<file path="src/rtl/bp_update_scheduler_pkg.sv">
// Shared types and defaults for the branch-predictor update scheduler.
// The entry payload is the training tuple handed to the predictor's update port.
package bp_update_scheduler_pkg;

    localparam int unsigned XLEN         = 32;
    localparam int unsigned BP_UPD_DEPTH = 8;

    typedef struct packed {
        logic [XLEN-1:0] pc;
        logic            taken;
        logic [XLEN-1:0] target;
    } bp_upd_entry_t;

endpackage

</file>
<file path="src/rtl/bp_update_scheduler_if.sv">
// ROB-side retire inputs, predictor-side update handshake and status counters.
// The slave modport is the scheduler's view; the master modport drives it.
interface bp_update_scheduler_if
    import bp_update_scheduler_pkg::*;
#(
    parameter int unsigned DEPTH = BP_UPD_DEPTH
);
    localparam int unsigned CNT_W = $clog2(DEPTH) + 1;

    logic            in0_valid;
    logic [XLEN-1:0] in0_pc;
    logic            in0_taken;
    logic [XLEN-1:0] in0_target;
    logic            in1_valid;
    logic [XLEN-1:0] in1_pc;
    logic            in1_taken;
    logic [XLEN-1:0] in1_target;
    logic            in_ready;
    logic            upd_valid;
    logic [XLEN-1:0] upd_pc;
    logic            upd_taken;
    logic [XLEN-1:0] upd_target;
    logic            upd_ready;
    logic [CNT_W-1:0] count;
    logic [15:0]     drop_cnt;

    modport slave (
        input  in0_valid, in0_pc, in0_taken, in0_target,
        input  in1_valid, in1_pc, in1_taken, in1_target,
        input  upd_ready,
        output in_ready, upd_valid, upd_pc, upd_taken, upd_target,
        output count, drop_cnt
    );

    modport master (
        output in0_valid, in0_pc, in0_taken, in0_target,
        output in1_valid, in1_pc, in1_taken, in1_target,
        output upd_ready,
        input  in_ready, upd_valid, upd_pc, upd_taken, upd_target,
        input  count, drop_cnt
    );

endinterface

</file>
<file path="src/rtl/bp_update_scheduler_fifo.sv">
// bp_upd_fifo: 2-write / 1-read circular buffer with occupancy count.
// push_n entries are written at tail (push0) and tail+1 (push1); the caller
// guarantees there is room and never pops an empty buffer.
module bp_upd_fifo
    import bp_update_scheduler_pkg::*;
#(
    parameter int unsigned DEPTH = BP_UPD_DEPTH
) (
    input  logic                   clk,
    input  logic                   reset,
    input  logic [1:0]             push_n,
    input  bp_upd_entry_t          push0,
    input  bp_upd_entry_t          push1,
    input  logic                   pop,
    output bp_upd_entry_t          head,
    output logic [$clog2(DEPTH):0] count,
    output logic [$clog2(DEPTH):0] count_next
);
    localparam int unsigned PTR_W = $clog2(DEPTH);
    localparam int unsigned CNT_W = PTR_W + 1;

    bp_upd_entry_t    mem_q [DEPTH];
    bp_upd_entry_t    mem_d [DEPTH];
    logic [PTR_W-1:0] head_q, head_d;
    logic [PTR_W-1:0] tail_q, tail_d;
    logic [CNT_W-1:0] count_q, count_d;

    // Next-state for storage, pointers and occupancy
    always_comb begin
        mem_d   = mem_q;
        head_d  = head_q;
        tail_d  = tail_q;
        count_d = count_q;
        if (push_n != 2'd0) begin
            mem_d[tail_q] = push0;
        end
        if (push_n == 2'd2) begin
            mem_d[tail_q + PTR_W'(1)] = push1;
        end
        tail_d = tail_q + PTR_W'(push_n);
        if (pop) begin
            head_d = head_q + PTR_W'(1);
        end
        count_d = count_q + CNT_W'(push_n) - CNT_W'(pop);
    end

    // State registers; reset empties the buffer without draining it
    always_ff @(posedge clk) begin
        if (reset) begin
            for (int i = 0; i < int'(DEPTH); i++) begin
                mem_q[i] <= '0;
            end
            head_q  <= '0;
            tail_q  <= '0;
            count_q <= '0;
        end else begin
            mem_q   <= mem_d;
            head_q  <= head_d;
            tail_q  <= tail_d;
            count_q <= count_d;
        end
    end

    assign head       = mem_q[head_q];
    assign count      = count_q;
    assign count_next = count_d;

endmodule

</file>
<file path="src/rtl/bp_update_scheduler.sv">
// bp_update_scheduler: funnels up to two retiring branch updates per cycle
// into the predictor's single in-order update port through bp_upd_fifo.
// Optional zero-latency bypass of an empty queue: define BP_UPD_BYPASS_EN.
module bp_update_scheduler
    import bp_update_scheduler_pkg::*;
#(
    parameter int unsigned DEPTH = BP_UPD_DEPTH
) (
    input  logic                  clk,
    input  logic                  reset,
    bp_update_scheduler_if.slave  bus
);
    localparam int unsigned CNT_W = $clog2(DEPTH) + 1;

    bp_upd_entry_t    in0_e, in1_e, push0, push1, fifo_head, upd_e;
    logic [1:0]       push_n;
    logic             pop, any_in, accept, fifo_nonempty;
    logic             byp_active, byp_take, upd_valid_c;
    logic [CNT_W-1:0] fifo_count, fifo_count_next;
    logic             in_ready_q, in_ready_d;
    logic [15:0]      drop_cnt_q, drop_cnt_d;

    bp_upd_fifo #(.DEPTH(DEPTH)) u_fifo (
        .clk        (clk),
        .reset      (reset),
        .push_n     (push_n),
        .push0      (push0),
        .push1      (push1),
        .pop        (pop),
        .head       (fifo_head),
        .count      (fifo_count),
        .count_next (fifo_count_next)
    );

    // Enqueue selection, pop, bypass, output mux and drop accounting
    always_comb begin
        in0_e         = '{pc: bus.in0_pc, taken: bus.in0_taken, target: bus.in0_target};
        in1_e         = '{pc: bus.in1_pc, taken: bus.in1_taken, target: bus.in1_target};
        fifo_nonempty = (fifo_count != '0);
        any_in        = bus.in0_valid | bus.in1_valid;
        accept        = any_in & in_ready_q;
        byp_active    = 1'b0;
        byp_take      = 1'b0;
        push_n        = 2'd0;
        push0         = in0_e;
        push1         = in1_e;
        upd_e         = '0;
        drop_cnt_d    = drop_cnt_q;

`ifdef BP_UPD_BYPASS_EN
        byp_active = ~fifo_nonempty & in_ready_q & any_in;
        byp_take   = byp_active & bus.upd_ready;
`endif

        // The oldest valid input is the one bypassed; only the younger is queued then
        if (accept) begin
            if (bus.in0_valid && bus.in1_valid) begin
                if (byp_take) begin
                    push_n = 2'd1;
                    push0  = in1_e;
                end else begin
                    push_n = 2'd2;
                end
            end else if (!byp_take) begin
                push_n = 2'd1;
                push0  = bus.in0_valid ? in0_e : in1_e;
            end
        end

        pop         = fifo_nonempty & bus.upd_ready;
        upd_valid_c = fifo_nonempty | byp_active;
        if (fifo_nonempty) begin
            upd_e = fifo_head;
        end else if (byp_active) begin
            upd_e = bus.in0_valid ? in0_e : in1_e;
        end

        if (any_in && !in_ready_q && drop_cnt_q != 16'hFFFF) begin
            drop_cnt_d = drop_cnt_q + 16'd1;
        end
    end

    // in_ready reflects room for a full pair after this cycle's push/pop
    always_comb begin
        in_ready_d = (CNT_W'(DEPTH) - fifo_count_next) >= CNT_W'(2);
    end

    // Status registers
    always_ff @(posedge clk) begin
        if (reset) begin
            in_ready_q <= 1'b1;
            drop_cnt_q <= '0;
        end else begin
            in_ready_q <= in_ready_d;
            drop_cnt_q <= drop_cnt_d;
        end
    end

    assign bus.in_ready   = in_ready_q;
    assign bus.drop_cnt   = drop_cnt_q;
    assign bus.count      = fifo_count;
    assign bus.upd_valid  = upd_valid_c;
    assign bus.upd_pc     = upd_e.pc;
    assign bus.upd_taken  = upd_e.taken;
    assign bus.upd_target = upd_e.target;

endmodule

</file>
<file path="src/flat_wrapper.sv">
// flat-port wrapper written by rule: the top's interface ports become plain ports
module bp_update_scheduler_flat import bp_update_scheduler_pkg::*;
#(
    parameter int unsigned DEPTH = BP_UPD_DEPTH
)
  (clk, reset, bus_in0_valid, bus_in0_pc, bus_in0_taken, bus_in0_target, bus_in1_valid, bus_in1_pc, bus_in1_taken, bus_in1_target, bus_upd_ready, bus_in_ready, bus_upd_valid, bus_upd_pc, bus_upd_taken, bus_upd_target, bus_count, bus_drop_cnt);
  bp_update_scheduler_if #(.DEPTH(DEPTH)) bus_i ();
  input  logic clk;
  input  logic reset;
  input wire logic [$bits(bus_i.in0_valid)-1:0] bus_in0_valid;
  input wire logic [$bits(bus_i.in0_pc)-1:0] bus_in0_pc;
  input wire logic [$bits(bus_i.in0_taken)-1:0] bus_in0_taken;
  input wire logic [$bits(bus_i.in0_target)-1:0] bus_in0_target;
  input wire logic [$bits(bus_i.in1_valid)-1:0] bus_in1_valid;
  input wire logic [$bits(bus_i.in1_pc)-1:0] bus_in1_pc;
  input wire logic [$bits(bus_i.in1_taken)-1:0] bus_in1_taken;
  input wire logic [$bits(bus_i.in1_target)-1:0] bus_in1_target;
  input wire logic [$bits(bus_i.upd_ready)-1:0] bus_upd_ready;
  output wire logic [$bits(bus_i.in_ready)-1:0] bus_in_ready;
  output wire logic [$bits(bus_i.upd_valid)-1:0] bus_upd_valid;
  output wire logic [$bits(bus_i.upd_pc)-1:0] bus_upd_pc;
  output wire logic [$bits(bus_i.upd_taken)-1:0] bus_upd_taken;
  output wire logic [$bits(bus_i.upd_target)-1:0] bus_upd_target;
  output wire logic [$bits(bus_i.count)-1:0] bus_count;
  output wire logic [$bits(bus_i.drop_cnt)-1:0] bus_drop_cnt;
  assign bus_i.in0_valid = bus_in0_valid;
  assign bus_i.in0_pc = bus_in0_pc;
  assign bus_i.in0_taken = bus_in0_taken;
  assign bus_i.in0_target = bus_in0_target;
  assign bus_i.in1_valid = bus_in1_valid;
  assign bus_i.in1_pc = bus_in1_pc;
  assign bus_i.in1_taken = bus_in1_taken;
  assign bus_i.in1_target = bus_in1_target;
  assign bus_i.upd_ready = bus_upd_ready;
  assign bus_in_ready = bus_i.in_ready;
  assign bus_upd_valid = bus_i.upd_valid;
  assign bus_upd_pc = bus_i.upd_pc;
  assign bus_upd_taken = bus_i.upd_taken;
  assign bus_upd_target = bus_i.upd_target;
  assign bus_count = bus_i.count;
  assign bus_drop_cnt = bus_i.drop_cnt;
  bp_update_scheduler #(.DEPTH(DEPTH)) u_core (.clk(clk), .reset(reset), .bus(bus_i));
endmodule
</file>
<file path="config.mk">
export PLATFORM = ihp-sg13g2
export DESIGN_NAME = bp_update_scheduler_flat
export DESIGN_NICKNAME = d
export VERILOG_FILES = /design/src/rtl/bp_update_scheduler_pkg.sv /design/src/rtl/bp_update_scheduler_if.sv /design/src/rtl/bp_update_scheduler_fifo.sv /design/src/rtl/bp_update_scheduler.sv /design/src/flat_wrapper.sv
export SDC_FILE = /design/constraint.sdc
export NUM_CORES = 2
export LEC_CHECK = 0
export ABC_AREA = 1
export BUFFER_PORTS_ARGS = -buffer_cell sg13g2_buf_2
export CORE_MARGIN = 20
export CORE_UTILIZATION = 55
export DETAILED_ROUTE_END_ITERATION = 8
export PLACE_DENSITY = 0.81
export SLEW_MARGIN = 20
export SYNTH_ARGS = -nofsm -noshare
export SYNTH_HDL_FRONTEND = slang
export SYNTH_SLANG_ARGS = --single-unit
</file>
<file path="constraint.sdc">
create_clock -name clk -period 1.8 [get_ports clk]
set_clock_uncertainty 0.2 [all_clocks]
set_input_delay 0.36 -clock clk [delete_from_list [all_inputs] [get_ports clk]]
set_output_delay 0.36 -clock clk [all_outputs]
set_load 0.1 [all_outputs]
</file>
==> flow_metrics.env <==
export IMPL_final_max_slew_viols=0
export IMPL_run_status="complete, but fails checks"
export IMPL_rows=83
export IMPL_insertion_delay_ns=0.34
export IMPL_placeableCoreArea_mm2=0.1000
export IMPL_worst_reg2reg_path_endpoint="u_core.bus.drop_cnt[1]"
export IMPL_hpwl_um=120200
export IMPL_design_area_mm2=0.07837
export IMPL_synth_top_cells_by_count="sg13g2_nor2_1, sg13g2_dfrbpq_1, sg13g2_a221oi_1, sg13g2_buf_1, sg13g2_nand2b_1"
export IMPL_cts_tree="built"
export IMPL_seq_area_frac_synth_pct=47.90
export IMPL_gpl_final_weighted_congestion=0.5266
export IMPL_p_leak_nw=2155
export IMPL_reg2reg_slack_ns=-0.09
export IMPL_ys_seq_elements=547
export IMPL_start_util_pct=55.95
export IMPL_maxCapViolCount=0
export IMPL_vdd_ir_drop_max_v=0.03152
export IMPL_via_density_per_instance=6.988
export IMPL_tightest_slew_ns=0.2930
export IMPL_yosys_area_top_type_share_pct=47.90
export IMPL_synthTopCellsByArea="sg13g2_dfrbpq_1, sg13g2_nor2_1, sg13g2_a221oi_1, sg13g2_buf_1, sg13g2_nand2b_1"
export IMPL_detailedRoute_firstPassIterationCount=5
export IMPL_max_slew_margin_pct=88.31
export IMPL_input_output_buffers=221
export IMPL_cp_arrival_ns=1.57
export IMPL_netlist_area_mm2=0.05594
export IMPL_final_critical_path_setup_slack_ns=-0.3303
export IMPL_power_density_mw_per_mm2=597.8
export IMPL_metal3_length_um=71940
export IMPL_synth_top_flop_cell="sg13g2_dfrbpq_1"
export IMPL_maxClockFrequency_mhz=469.4
export IMPL_routedLengthmetal2_um=80110
export IMPL_filler_cell_count=3620
export IMPL_setup_worst_path_end="bus_upd_pc[22]"
export IMPL_clock_tree_buffer_depth=3
export IMPL_cts_htree_levels=4
export IMPL_cts_root_buffer="sg13g2_buf_16"
export IMPL_syn_mean_instance_area_um2=15.17
export IMPL_cts_buffers=86
export IMPL_overall_power_mw=46.85
export IMPL_height_of_the_die_um=358.9
export IMPL_wl_metal4_um=23890
export IMPL_ant_nets=0
export IMPL_grt_setup_unrepaired="yes"
export IMPL_die_w_um=358.9
export IMPL_r2r_start="u_core.bus.drop_cnt[0]"
export IMPL_placed_cell_area_mm2=0.07068
export IMPL_overflow=0
export IMPL_grt_first_pass_wirelength_um=251700
export IMPL_number_of_global_route_vias_before_repair=32397
export IMPL_avgRoutedWirePerCell_um=35.56
export IMPL_routed_wl_um=176900
export IMPL_die_area_mm2=0.1288
export IMPL_final_nets=5100
export IMPL_seqCellArea_mm2=0.02682
export IMPL_finalHoldViolCount=0
export IMPL_grt_max_degree=17
export IMPL_violations_in_the_final_reports="max-fanout violations, negative setup slack"
export IMPL_path_class="reg -> out"
export IMPL_drt_iter0_markers=3996
export IMPL_setup_violations=90
export IMPL_clock_sinks=547
export IMPL_num_vias=34766
export IMPL_grt_use_total_pct=16.79
export IMPL_period_needed_ns=2.130
export IMPL_ioPinCount=222
export IMPL_cp_start_kind="register"
export IMPL_grt_antenna_before_repair=0
export IMPL_remaining_drc_errors=0
export IMPL_hp_class="in -> reg"
export IMPL_multi_input_area_mm2=0.02529
export IMPL_crit_path_start="u_core.u_fifo.head_q[1]"
export IMPL_area_delta_synth_final_pct=40.10
export IMPL_drive_gt1_share_pct=20.96
export IMPL_finalCritPeriodShare_pct=118.3
export IMPL_final_hold_worst_slack_ns=0.1130
export IMPL_antennaDiodeCount=0
export IMPL_timing_critical_path_required_ns=1.24
export IMPL_critical_path_endpoint_type="primary output"
export IMPL_yosys_area_top_type="sg13g2_dfrbpq_1"
export IMPL_synth_cells=3688
export IMPL_synthesis_yosys_warnings=1
export IMPL_tap_cells=0
export IMPL_clk_transition_reported_paths_ns=0.03
export IMPL_synth_most_common_cell="sg13g2_nor2_1"
export IMPL_worstRegToRegCells=15
export IMPL_ys_types=29
export IMPL_min_delay_src="reset"
export IMPL_worstPathMaxFanout=7
export IMPL_pins_over_their_fanout_limit=1
## worst max-delay path, cell delays in order, from the launching register on
cell             delay (ns)
sg13g2_dfrbpq_2        0.21
sg13g2_buf_2           0.09
sg13g2_nand2_2         0.05
sg13g2_buf_2           0.09
sg13g2_inv_4           0.06
sg13g2_buf_16          0.09
sg13g2_buf_2           0.09
sg13g2_buf_16          0.08
sg13g2_a22oi_1         0.09
sg13g2_nand3_1         0.07
sg13g2_and3_2          0.20
sg13g2_buf_16          0.11
## routing by layer
| metal | track usage [%] | part of all wire (%) |
|---|---|---|
| Metal3 | 25.04 | 41 |
| Metal2 | 41.68 | 45 |
| Metal5 | 0.06654 | 0.54 |
| Metal4 | 2.218 | 14 |
## sequential cells by signal, indices dropped and copies added (netlist names)
| register | flops |
|---|---|
| u_core.u_fifo.tail_q | 3 |
| u_core.bus.in_ready | 1 |
| u_core.bus.drop_cnt | 16 |
| u_core.u_fifo.mem_q | 520 |
| u_core.u_fifo.head_q | 3 |
| u_core.u_fifo.count | 4 |
## kinds of logic (layout without fill, tap and decap cells)
logic type      count (synthesis)  count (layout)  share of synthesized area (%)
xor+xnor                       21              21                         0.5449
flops                         547             547                          47.90
compound gates                736             736                          17.33
other cells                     1             547                        0.01297
buf+inv                       521            1262                          7.152
simple gates                 1862            1862                          27.06
## where the power goes
part | switching (mW) | internal (mW) | total (mW)
clock network | 3.98 | 7.90 | 11.9
registers | 0.452 | 18.0 | 18.5
logic | 9.00 | 7.49 | 16.5
## metrics by stage
step	setup TNS [ns]	std cells	worst slack, ns	util (%)
detailed placement	-102.38	4798	-0.2938	70.68
finish	-17.03	4975	-0.3303	78.38
global route	-28.67	4975	-0.4125	78.38
CTS	-16.43	4956	-0.2781	77.12
global placement	-81.49	4796	-0.2435	70.67
floorplan	-3.139	4234	-0.2361	-
## layout make-up
class	count	area share, %
Clock buffer	98	5.672
Tie cell	547	5.065
Timing Repair Buffer	1136	22.50
Sequential cell	547	34.22
Inverter	28	0.2709
Multi-Input combinational cell	2619	32.27
## cells in the final DEF, fill, tap and decap left out, types with 22 or more instances in the layout
cell type           n
sg13g2_nand3_1    275
sg13g2_a22oi_1     87
sg13g2_nor2_1    1057
sg13g2_tiehi      547
sg13g2_nand2_2     26
sg13g2_a21oi_1     43
sg13g2_a221oi_1   522
sg13g2_buf_4      136
sg13g2_buf_1      347
sg13g2_buf_2      331
sg13g2_nand2b_1   324
sg13g2_nor2_2      22
sg13g2_o21ai_1     77
sg13g2_dfrbpq_1   535
sg13g2_and3_2      65
sg13g2_buf_8      205
sg13g2_buf_16     215
sg13g2_nand2_1     57
## worst min path at each step
stage | end | slack (ns) | cells past startpoint
floorplan | u_core.u_fifo.mem_q[130] | 0.11 | 2
global placement | u_core.bus.drop_cnt[13] | 0.11 | 2
detailed placement | u_core.bus.drop_cnt[7] | 0.11 | 2
CTS | u_core.u_fifo.count[3] | 0.04 | 2
global route | u_core.u_fifo.count[3] | 0.06 | 2
finish | u_core.u_fifo.count[3] | 0.11 | 2
## what timing repair did
action | CTS | global route
setup buffers | 65 | 34
resized for setup | 190 | 129
hold buffers | 0 | 0
pin swaps | 91 | 132
setup endpoints to repair | 82 | 466
(Power assumes the default switching activity.)
